==> src/rtl/intr_pkg.sv <==
// rtl/intr_pkg.sv - shared types, default constants and priority pick for intr_arbiter
package intr_pkg;

  typedef enum logic [1:0] {
    ST_IDLE  = 2'd0,
    ST_PULSE = 2'd1,
    ST_GAP   = 2'd2
  } intr_state_t;

  localparam int N_SRC_DEF     = 4;
  localparam int PULSE_LEN_DEF = 6;
  localparam int ID_W_DEF      = 4;

  // First set bit of req scanning upward from start, wrapping at n.
  function automatic logic [3:0] prio_pick(input logic [15:0] req,
                                           input logic [3:0]  start,
                                           input int unsigned n);
    logic [3:0]  sel;
    logic        found;
    int unsigned idx;
    sel   = '0;
    found = 1'b0;
    for (int unsigned i = 0; i < 16; i++) begin
      idx = (32'(start) + i) % n;
      if (i < n && !found && req[idx[3:0]]) begin
        sel   = idx[3:0];
        found = 1'b1;
      end
    end
    return sel;
  endfunction

endpackage

==> src/rtl/intr_edge_det.sv <==
// rtl/intr_edge_det.sv - rising-edge detector with per-bit history register
module intr_edge_det #(
  parameter int N = 4
) (
  input  logic         CLK,
  input  logic         RST,
  input  logic [N-1:0] req_i,
  output logic [N-1:0] evt_o
);

  logic [N-1:0] src_q;

  always_ff @(posedge CLK) begin
    if (RST) src_q <= '0;
    else     src_q <= req_i;
  end

  assign evt_o = req_i & ~src_q;

endmodule

==> src/rtl/intr_arbiter.sv <==
// rtl/intr_arbiter.sv - pending latch, arbiter and pulse FSM; INTR_RR_ARB_EN selects round-robin
module intr_arbiter
  import intr_pkg::*;
#(
  parameter int N_SRC     = N_SRC_DEF,
  parameter int PULSE_LEN = PULSE_LEN_DEF,
  parameter int ID_W      = ID_W_DEF
) (
  input  logic             CLK,
  input  logic             RST,
  input  logic [N_SRC-1:0] src_req,
  input  logic [N_SRC-1:0] src_mask,
  input  logic [N_SRC-1:0] pend_clr,
  output logic             interrupt,
  output logic [ID_W-1:0]  intr_id,
  output logic [N_SRC-1:0] pending,
  output logic             overrun
);

  localparam int CNT_W = (PULSE_LEN > 1) ? $clog2(PULSE_LEN) : 1;

  intr_state_t      state_q;
  logic [CNT_W-1:0] cnt_q;
  logic             interrupt_q;
  logic [ID_W-1:0]  intr_id_q;
  logic [N_SRC-1:0] pending_q, pending_d;
  logic             overrun_q, overrun_d;
  logic [N_SRC-1:0] evt, req_vec, clr;
  logic [3:0]       start, winner;
  logic             do_grant;
`ifdef INTR_RR_ARB_EN
  logic [3:0]       ptr_q;
`endif

  intr_edge_det #(.N(N_SRC)) u_edge_det (
    .CLK   (CLK),
    .RST   (RST),
    .req_i (src_req),
    .evt_o (evt)
  );

  always_comb begin
    req_vec = pending_q & src_mask;
`ifdef INTR_RR_ARB_EN
    start = (ptr_q == 4'(N_SRC - 1)) ? 4'd0 : ptr_q + 4'd1;
`else
    start = 4'd0;
`endif
    winner    = prio_pick(16'(req_vec), start, N_SRC);
    do_grant  = (state_q == ST_IDLE) && (|req_vec);
    clr       = pend_clr | (do_grant ? (N_SRC'(1) << winner) : '0);
    // A new event beats a same-cycle clear on the same bit.
    pending_d = (pending_q & ~clr) | evt;
    overrun_d = (overrun_q & ~(|pend_clr)) | (|(evt & pending_q & ~clr));
  end

  always_ff @(posedge CLK) begin
    if (RST) begin
      state_q     <= ST_IDLE;
      cnt_q       <= '0;
      interrupt_q <= 1'b0;
      intr_id_q   <= '0;
      pending_q   <= '0;
      overrun_q   <= 1'b0;
`ifdef INTR_RR_ARB_EN
      ptr_q       <= 4'(N_SRC - 1);
`endif
    end else begin
      pending_q <= pending_d;
      overrun_q <= overrun_d;
      case (state_q)
        ST_IDLE: begin
          if (do_grant) begin
            intr_id_q   <= ID_W'(winner);
            cnt_q       <= CNT_W'(PULSE_LEN - 1);
            interrupt_q <= 1'b1;
            state_q     <= ST_PULSE;
`ifdef INTR_RR_ARB_EN
            ptr_q       <= winner;
`endif
          end
        end
        ST_PULSE: begin
          if (cnt_q == '0) begin
            interrupt_q <= 1'b0;
            state_q     <= ST_GAP;
          end else begin
            cnt_q <= cnt_q - 1'b1;
          end
        end
        ST_GAP: state_q <= ST_IDLE;
        default: begin
          interrupt_q <= 1'b0;
          state_q     <= ST_IDLE;
        end
      endcase
    end
  end

  assign interrupt = interrupt_q;
  assign intr_id   = intr_id_q;
  assign pending   = pending_q;
  assign overrun   = overrun_q;

endmodule

==> config.mk <==
export PLATFORM = asap7
export DESIGN_NAME = intr_arbiter
export DESIGN_NICKNAME = d
export VERILOG_FILES = /design/src/rtl/intr_pkg.sv /design/src/rtl/intr_edge_det.sv /design/src/rtl/intr_arbiter.sv
export SDC_FILE = /design/constraint.sdc
export NUM_CORES = 1
export LEC_CHECK = 0
export BUFFER_PORTS_ARGS = -buffer_cell BUFx2_ASAP7_75t_R
export CORE_MARGIN = 3
export CORE_UTILIZATION = 47
export CORNER = TC
export DETAILED_ROUTE_END_ITERATION = 8
export PLACE_DENSITY = 0.8
export SYNTH_ARGS = -nofsm -noshare
export SYNTH_HDL_FRONTEND = slang
export SYNTH_SLANG_ARGS = --single-unit
==> constraint.sdc <==
# times in ps, capacitances in fF
create_clock -name CLK -period 230 [get_ports CLK]
set_clock_uncertainty 20 [all_clocks]
set_input_delay 11.5 -clock CLK [delete_from_list [all_inputs] [get_ports CLK]]
set_output_delay 11.5 -clock CLK [all_outputs]
set_load 10 [all_outputs]
---- Yosys cells after proc, flatten, opt, wreduce, memory -nomap -nowiden ----
Cells that the tools add are included.
word-level totals
  bits of input ports ..................... 14
  output and inout bits ................... 10
  register bits ........................... 19
operators by class
  bitwise logic cells ..................... 13
  shift operators ......................... 1
  multiplexer cells ....................... 16
  reduce and logical (&&, ||, !) cells .... 17
  equality and inequality tests ........... 5
  $add $sub $neg .......................... 1
operators by type and width
  kind                                                                    count
  4-bit AND                                                               5
  4-bit OR reduction                                                      3
  2-bit two-way mux                                                       4
  4-bit inverter                                                          2
  4-bit OR                                                                2
  1-bit two-way mux                                                       6
  3-bit two-way mux                                                       2
  2-bit inequality test (second input constant)                           3
  3-bit case mux with 2 select lines                                      1
  3-bit AND reduction                                                     2
  1-bit logical AND                                                       4
  4-bit two-way mux                                                       1
  2-bit case mux with 2 select lines                                      1
  2-bit AND reduction                                                     2
  1-bit by 4-bit left shift with 4-bit output (first input constant)      1
  1-bit zero test                                                         3
  3-bit zero test                                                         1
  1-bit case mux with 3 select lines                                      1
  3-bit by 1-bit subtractor with 3-bit output (second input constant)     1
  2-bit by 1-bit equality test with 1-bit output (second input constant)  1
  2-bit equality test (second input constant)                             1
  2-bit zero test                                                         1
  1-bit inverter                                                          2
  2-bit nonzero test                                                      1
  other kinds (2)                                                         2

---- Logic depth before layout (Yosys ltp) ----
Gate-level depths: netlist of the first run.
  depth in word-level cells ............... 18
  mapped depth ............................ 5
  gate-level depth less buffers ........... 5

---- Modules after synthesis ----
A second synthesis of the first run with hierarchy kept.
second synthesis, totals
  cells, all modules ...................... 91
  area total of the unflattened synthesis .. 11.926 um^2
by module, submodules not included
  module         area an instance (um^2)  times used  cells each
  intr_arbiter   9.739                    1           78
  intr_edge_det  2.187                    1           13

---- Worst setup path after synthesis of the first run ----
Ideal clock, no wire load.
  path type ............................... register -> register
  start point ............................. reg pending_q[1] (netlist: pending[1])
  end point ............................... reg interrupt_q (netlist: interrupt)
  clock period less this slack ............ 263.3 ps
  slack ................................... -33.3 ps
  arrival time ............................ 224.9 ps
  stages on the path, launching flop included .. 6
  data required time ...................... 191.6 ps
  cell sequence ........................... DFFHQNx1 -> INVx1 -> AO22x1 -> OA21x2 -> OA21x2 -> OA21x2
on the way
  longest elaborated chain between the ends .. 5
RTL lines
  what                                    RTL line            source
  start: declaration                      intr_arbiter.sv:26  logic [N_SRC-1:0] pending_q, pending_d;
  start signal: assignment                intr_arbiter.sv:69  pending_q <= pending_d;
  4-bit AND                               intr_arbiter.sv:43  req_vec = pending_q & src_mask;
  4-bit OR reduction                      intr_arbiter.sv:50  do_grant = (state_q == ST_IDLE) && (|req_vec);
  1-bit logical AND                       intr_arbiter.sv:50
  2-bit inequality test (no source line)  --
  3-bit AND reduction (no source line)    --
  end signal: assignment                  intr_arbiter.sv:61  interrupt_q <= 1'b0;
  end signal: assignment                  intr_arbiter.sv:76  interrupt_q <= 1'b1;
  end signal: assignment                  intr_arbiter.sv:85  interrupt_q <= 1'b0;
  end: declaration                        intr_arbiter.sv:24  logic interrupt_q;
Every way passes these cells.
A chain may end at the register's enable or synchronous reset.

---- Worst setup path after layout of the first run ----
  start point ............................. reg state_q[1]
  end point ............................... reg overrun_q (netlist: overrun)
on the way
  longest elaborated chain between the ends .. 8
RTL lines
  what                      RTL line            source
  start: declaration        intr_arbiter.sv:22  intr_state_t state_q;
  start signal: assignment  intr_arbiter.sv:59  state_q <= ST_IDLE;
  start signal: assignment  intr_arbiter.sv:77  state_q <= ST_PULSE;
  start signal: assignment  intr_arbiter.sv:86  state_q <= ST_GAP;
  2-bit zero test           intr_arbiter.sv:50
  1-bit logical AND         intr_arbiter.sv:50
  4-bit two-way mux         intr_arbiter.sv:51  clr = pend_clr | (do_grant ? (N_SRC'(1) << winner) : '0);
  4-bit OR                  intr_arbiter.sv:51
  4-bit inverter            intr_arbiter.sv:54  overrun_d = (overrun_q & ~(|pend_clr)) | (|(evt & pending_q & ~clr));
  4-bit AND                 intr_arbiter.sv:54
  4-bit OR reduction        intr_arbiter.sv:54
  1-bit OR                  intr_arbiter.sv:54
  end signal: assignment    intr_arbiter.sv:70  overrun_q <= overrun_d;
  end: declaration          intr_arbiter.sv:27  logic overrun_q, overrun_d;
Every way passes these cells.

==> results of run 1 <==
-- metal layers --
layer	global-route usage (%)	up-vias	routed length, um
M6	0	0	0
M7	0	-	0
M3	6.46	66	155
M5	2.16	0	32
M4	2.14	18	43
M1	-	428	-
M2	5.59	561	103
-- logic make-up after synthesis --
logic type / share of synthesized area (%)
compound gates: 27.3
buf+inv: 7.70
flops: 41.6
other cells: 0.367
simple gates: 23.1
-- worst reg2reg max path, stage delays in order (launching register included) --
cell	delay [ps]
DFFHQNx1	61
AND2x4	26
OA211x2	37
OR4x1	37
OA211x2	38
AOI21x1	12
-- layout by cell type, fill, tap and decap left out, drive strengths merged --
master | Yosys | final
AND2 | 10 | 10
AND3 | 1 | 1
AND5 | 1 | 1
AO21 | 5 | 5
AO22 | 3 | 3
AO221 | 2 | 2
AOI21 | 5 | 5
AOI211 | 1 | 1
BUF | 3 | 60
DFFHQN | 17 | 17
INV | 16 | 16
NAND2 | 7 | 7
NOR2 | 4 | 4
OA21 | 5 | 5
OA211 | 3 | 3
OA22 | 1 | 1
OA221 | 1 | 1
OAI21 | 1 | 1
OR2 | 2 | 2
OR3 | 3 | 3
OR4 | 1 | 1
OR5 | 1 | 1
TIELO | 1 | 2
-- cell usage after synthesis --
master	number
NOR2x1	4
OA221x2	1
AO21x1	5
AOI21x1	5
OR2x2	2
OR4x1	1
AO22x1	3
AND3x1	1
AND5x1	1
INVx1	16
OR5x1	1
DFFHQNx1	17
OA21x2	5
AND2x2	9
TIELOx1	1
OAI21x1	1
BUFx2	3
AND2x4	1
OR3x1	3
AO221x2	1
OA211x2	3
OA22x2	1
NAND2x1	7
AOI211x1	1
AO221x1	1
-- cell type report --
cell class	instances	area (um^2)
timing repair buffer	56	4.23
multi-input combinational	57	6.09
sequential	17	4.96
tap	34	0.991
inverter	16	0.773
fill	106	5.25
clock buffer	4	0.423
tie	2	0.0875
-- state kept, by name, summed over array words and instances (netlist names) --
| register | flops |
|---|---|
| pending | 4 |
| u_edge_det.src_q | 4 |
| interrupt | 1 |
| state_q | 2 |
| overrun | 1 |
| cnt_q | 3 |
| intr_id | 2 |
-- per-stage QoR --
step                      total power [uW]  setup WS [ps]  instances  setup TNS, ps
after floorplan                        159          -23.7         95          -54.8
after global placement                 176          -7.38        155          -7.38
after detailed placement               177          -9.37        155          -9.37
after CTS                              242          -8.31        185          -8.31
after global routing                   251          -20.0        186          -27.8
final                                  245          -14.1        186          -16.3
-- worst max-delay path by stage --
stage                                 start                 end  slack [ps]  cells past startpoint
floorplan           state_q[1]$_SDFFE_PP0P_  overrun$_SDFF_PP0_         -24                      5
global placement    state_q[0]$_SDFFE_PP0P_  overrun$_SDFF_PP0_          -7                      5
detailed placement  state_q[0]$_SDFFE_PP0P_  overrun$_SDFF_PP0_          -9                      5
CTS                 state_q[1]$_SDFFE_PP0P_  overrun$_SDFF_PP0_          -8                      5
global route        state_q[1]$_SDFFE_PP0P_  overrun$_SDFF_PP0_         -20                      5
finish              state_q[1]$_SDFFE_PP0P_  overrun$_SDFF_PP0_         -14                      5
-- power groups by stage --
stage	clock network, uW	registers (uW)	logic [uW]
after floorplan	0	106	52.4
after global placement	0	106	70.2
after detailed placement	0	106	70.6
after CTS	60.7	103	79.0
after global routing	64.0	103	83.8
final	61.3	103	80.8
-- repair_timing --
item                       4_1_cts  5_1_grt
gates resized for setup          1        2
setup endpoints to repair        2        6
hold buffers                    25        0
setup buffers                    1        1
hold endpoints to repair        16        0
pin swaps                        3        3
==> metrics.csv, run 1 <==
stage;metric;value;unit
die;chip height;11.0;um
placed_design;Placed Area;15.0;um^2
worst_setup_path;Crit Path Max Fanout;2;
finish;# nets final;167;
timing;Hold Vio Cnt, Final;0;
worst_setup_path;RR Endpoint;overrun$_SDFF_PP0_;
worst_setup_path;Critical path buffers and inverters;0;
routing;via count;1073;
cts;CTS H-tree depth;1;
worst_setup_path;slowest stage delay, CP;61;ps
power;Clk pwr share;25.0;%
worst_setup_path;FF-to-FF Start;state_q[1]$_SDFFE_PP0P_;
routing;DRC Markers;0;
routing;DR vias/cell;5.77;
die;die width;11.0;um
placed_design;routability cong.;0.474;
synthesis;post-synthesis sequential area ratio;41.6;%
global_routing;first-pass GRT wire length;511;um
finish;post-route cell area;17.6;um^2
die;die area;122;um^2
worst_setup_path;Startpoint Class;flop;
cts;CTS tree;done;
global_routing;pin count of the biggest net entering global routing;11;
min_path;hold path depth;5;
cts;clk sinks;17;
min_path;Worst Min Path Start;pend_clr[3];
timing;final setup violation count;2;
worst_setup_path;CP delay by family, top;compound AO/OA/AOI/OAI gates;
global_routing;GRT overflow;0;
die;Starting Density;52.3;%
power;Psw;78.9;uW
routing;initial drt markers;13;
worst_setup_path;R2R Setup Slk;-14;ps
routing;Routed WL per cell;1.80;um
cts;CTS buffer count;3;
synthesis;Seq cells post-synth;17;
min_path;worst min path class;primary input to flop;
die;core area;22.8;um^2
global_routing;number of global-route vias before repair;1078;
finish;Core Util, Final;77.0;%
timing;worst hold margin;0.943;ps
global_routing;GRT Util Overall;3.32;%
worst_setup_path;critical path type;flop to flop;
finish;share of layout cells above drive strength 1;58.6;%
finish;Area growth, synth to finish;47.2;%
timing;period utilization;106;%
synthesis;syn_area_per_cell;0.127;um^2
timing;Max-slew headroom;83.2;%
worst_setup_path;Critical Path Slowest Stage Cell;DFFHQNx1;
worst_setup_path;R2R cell count;5;
power;Combinational Power Share;33.0;%
power;switch share;32.2;%
power;P_leak;0.0154;uW
finish;ant diodes;0;
synthesis;Ys Warns;1;
synthesis;leading post-synthesis cells by cell area;DFFHQNx1, AND2x2, INVx1, NAND2x1, AOI21x1;
flow_run;Max Cap Viol;0;
worst_setup_path;crit end category;flop;
placed_design;post-DP HPWL;226;um
power;Pint;166;uW
synthesis;Mapped Cells;94;
routing;Routed Wire Length;335;um
worst_setup_path;Worst Path Required;243;ps
status;failing checks;setup timing;
timing;worst setup margin;-14.1;ps
min_path;Hold EP;pending[3]$_SDFF_PP0_;
worst_setup_path;crit-path cells;AND2x4 > OA211x2 > OR4x1 > OA211x2 > AOI21x1;
worst_setup_path;most used cell, CP;OA211x2;
synthesis;cell taking the most area after synthesis;DFFHQNx1;
placed_design;I/O Buffers;21;
cts;Worst-path clk slew;32;ps
timing;fin crit period;244;ps
cts;Clk Latency, worst-skew pair;46;ps
power;worst vdd ir;6.53;mV
synthesis;top-area cell type share of the netlist area;41.6;%
power;register share of total power;42.0;%
synthesis;Mapped Area;11.9;um^2
worst_setup_path;CP arrival;257;ps
cts;maximum root-to-sink buffer count;2;
timing;max-slew violations;0;
routing;first-pass iteration count of the detailed router;3;
status;outcome;finished, violations left;
timing;worst slew pin tran;53.8;ps
die;io pins;24;
routing;Post-DRT Antenna Nets;0;
timing;Achievable Freq;4.10;GHz
cts;CTS root buffer;BUFx2;
timing;RSZ-0062 raised after global routing;yes;
die;Row Count;17;
synthesis;post-synth cell types;25;
power;Power Density;14000;nW/um^2
No activity file was read; power rests on OpenSTA's default activity.
==> run 2, diff against run 1 <==
--- a/config.mk
+++ b/config.mk
@@ -11,6 +11,7 @@
 export CORNER = TC
 export DETAILED_ROUTE_END_ITERATION = 8
 export PLACE_DENSITY = 0.8
+export SKIP_CTS_REPAIR_TIMING = 1
 export SYNTH_ARGS = -nofsm -noshare
 export SYNTH_HDL_FRONTEND = slang
 export SYNTH_SLANG_ARGS = --single-unit
==> run 2 against run 1 <==
The run still ends with setup timing unresolved; critical path depth stayed put; sequential power hardly changed; design area grew 1.0%; fmax rose by 0.46%; clock power is 1% lower; setup slack better by 1.1 ps; largest power group unchanged; global-route usage fell by 0.63 points; clock-buffer cell count stayed put; power rose by 0.27%; worst hold slack gained 1.6 ps.
==> metrics.csv, run 2 (same netlist as run 1, synthesis figures left out) <==
stage;metric;value;unit;change
power;Clk pwr share;24.7;%;-0.3 points
die;Starting Density;52.3;%;unchanged
cts;Clk Latency, worst-skew pair;45;ps;about the same
routing;Routed WL per cell;1.77;um;-1.9%
worst_setup_path;Critical path buffers and inverters;0;;unchanged
power;worst vdd ir;6.36;mV;-2.5%
die;core area;22.8;um^2;unchanged
min_path;worst min path class;primary input to flop;;
worst_setup_path;Worst Path Required;242;ps;about the same
status;outcome;finished, violations left;;
worst_setup_path;slowest stage delay, CP;61;ps;about the same
worst_setup_path;R2R cell count;5;;unchanged
timing;worst setup margin;-13.0;ps;+1.11 ps
routing;initial drt markers;7;;-6
timing;final setup violation count;2;;unchanged
flow_run;Max Cap Viol;0;;unchanged
finish;layout filler cell count;104;;-1.9%
worst_setup_path;Critical Path Slowest Stage Cell;DFFHQNx1;;
cts;CTS buffer count;3;;unchanged
cts;CTS H-tree depth;1;;unchanged
timing;fin crit period;243;ps;-1.11 ps
global_routing;GRT Util Overall;2.70;%;-0.63 points
cts;CTS tree;done;;
placed_design;post-DP HPWL;226;um;unchanged
routing;first-pass iteration count of the detailed router;3;;unchanged
worst_setup_path;CP delay by family, top;compound AO/OA/AOI/OAI gates;;
die;io pins;24;;unchanged
die;chip height;11.0;um;unchanged
placed_design;Placed Area;15.0;um^2;unchanged
status;failing checks;setup timing;;
cts;CTS root buffer;BUFx2;;
timing;RSZ-0062 raised after global routing;yes;;
cts;clk sinks;17;;unchanged
power;register share of total power;41.8;%;-0.2 points
cts;Worst-path clk slew;31;ps;about the same
min_path;hold path depth;5;;unchanged
global_routing;first-pass GRT wire length;413;um;-19%
worst_setup_path;Crit Path Max Fanout;2;;unchanged
routing;Routed Wire Length;332;um;-0.90%
die;die area;122;um^2;unchanged
finish;ant diodes;0;;unchanged
routing;M4 WL post-DR;42;um;-2.3%
timing;Achievable Freq;4.12;GHz;+0.46%
power;Combinational Power Share;33.5;%;+0.5 points
routing;DRC Markers;0;;unchanged
finish;post-route cell area;17.7;um^2;+1.0%
finish;highest-count cells in the layout ignoring fill and taps;BUFx2, DFFHQNx1, INVx1, BUFx3, AND2x2;;
routing;via count;1070;;-0.28%
routing;M3 wire length;163;um;+5.2%
global_routing;number of global-route vias before repair;885;;-18%
power;Pint;167;uW;+0.59%
routing;DR vias/cell;5.69;;-1.3%
finish;most common cell after layout, fill and taps aside;BUFx2;;
worst_setup_path;crit end category;flop;;
cts;maximum root-to-sink buffer count;2;;unchanged
placed_design;I/O Buffers;21;;unchanged
finish;Area growth, synth to finish;48.7;%;
routing;Post-DRT Antenna Nets;0;;unchanged
timing;setup tns final;-13.6;ps;+2.70 ps
global_routing;pin count of the biggest net entering global routing;11;;unchanged
timing;Hold Vio Cnt, Final;0;;unchanged
die;die width;11.0;um;unchanged
worst_setup_path;Startpoint Class;flop;;
power;Power Density;13900;nW/um^2;-0.72%
worst_setup_path;Worst path depth;5;;unchanged
power;switch share;32.0;%;-0.22 points
timing;Max-slew headroom;82.7;%;-0.51 points
placed_design;routability cong.;0.474;;unchanged
power;P_leak;0.0156;uW;+1.3%
power;Psw;78.6;uW;-0.40%
worst_setup_path;crit-path cells;AND2x4 > OA211x2 > OR4x1 > OA211x2 > AOI21x1;;
timing;period utilization;106;%;-0.48 points
timing;max-slew violations;0;;unchanged
finish;share of layout cells above drive strength 1;59.1;%;+0.54 points
routing;M2 Routed Length;103;um;unchanged
worst_setup_path;most used cell, CP;OA211x2;;
global_routing;GRT overflow;0;;unchanged
timing;worst slew pin tran;55.5;ps;+1.63 ps
worst_setup_path;critical path type;flop to flop;;
finish;# nets final;169;;+1.2%
die;Row Count;17;;unchanged
routing;Top Layer Used;M5;;
worst_setup_path;CP arrival;255;ps;-2 ps
-- run 2: area by class of cell --
class	instances	area [um^2]	area share, %
multi-input combinational	57	6.09	34.4
sequential	17	4.96	28.0
timing repair buffer	58	4.40	24.8
tap	34	0.991	5.59
inverter	16	0.773	4.36
clock buffer	4	0.423	2.38
tie	2	0.0875	0.493
-- run 2: worst min-delay path, delay by kind of cell --
kind	cells	cell delay [ps]
AO/OA/AOI/OAI	1	11
buffers and inverters	3	50
AND/OR/NAND/NOR	1	13
-- run 2: power groups by stage --
stage	sequential [uW]	combinational (uW)	clock, uW
floorplan	106	52.4	0
global placement	106	70.2	0
detailed placement	106	70.6	0
CTS	103	71.1	60.7
global route	103	85.2	63.6
finish	103	82.3	60.6
-- run 2: stage by stage --
step                total power [uW]  setup slack (ps)  hold slack, ps  cells  util (%)
finish                           246             -13.0            2.57    188      77.7
global route                     252             -19.2            2.27    188      77.7
CTS                              235             -11.0           -37.2    159      67.8
detailed placement               177             -9.37            17.5    155      66.0
global placement                 176             -7.38            17.4    155      66.0
floorplan                        159             -23.7           -1.46     95         -
-- run 2: worst paths after layout --
kind	start	slack, ps	to
worst max-delay path	state_q[1]$_SDFFE_PP0P_	-13	overrun$_SDFF_PP0_
worst min-delay path	src_req[1]	3	pending[1]$_SDFF_PP0_
worst min register to register	u_edge_det.src_q[1]$_SDFF_PP0_	44	pending[1]$_SDFF_PP0_
worst max register to register	state_q[1]$_SDFFE_PP0P_	-13	overrun$_SDFF_PP0_
-- run 2: layer usage --
layer | global-route usage [%] | vias up
M1 | - | 432
M2 | 4.83 | 554
M3 | 4.81 | 66
M4 | 1.85 | 18
M5 | 1.87 | 0
M6 | 0 | 0
M7 | 0 | -
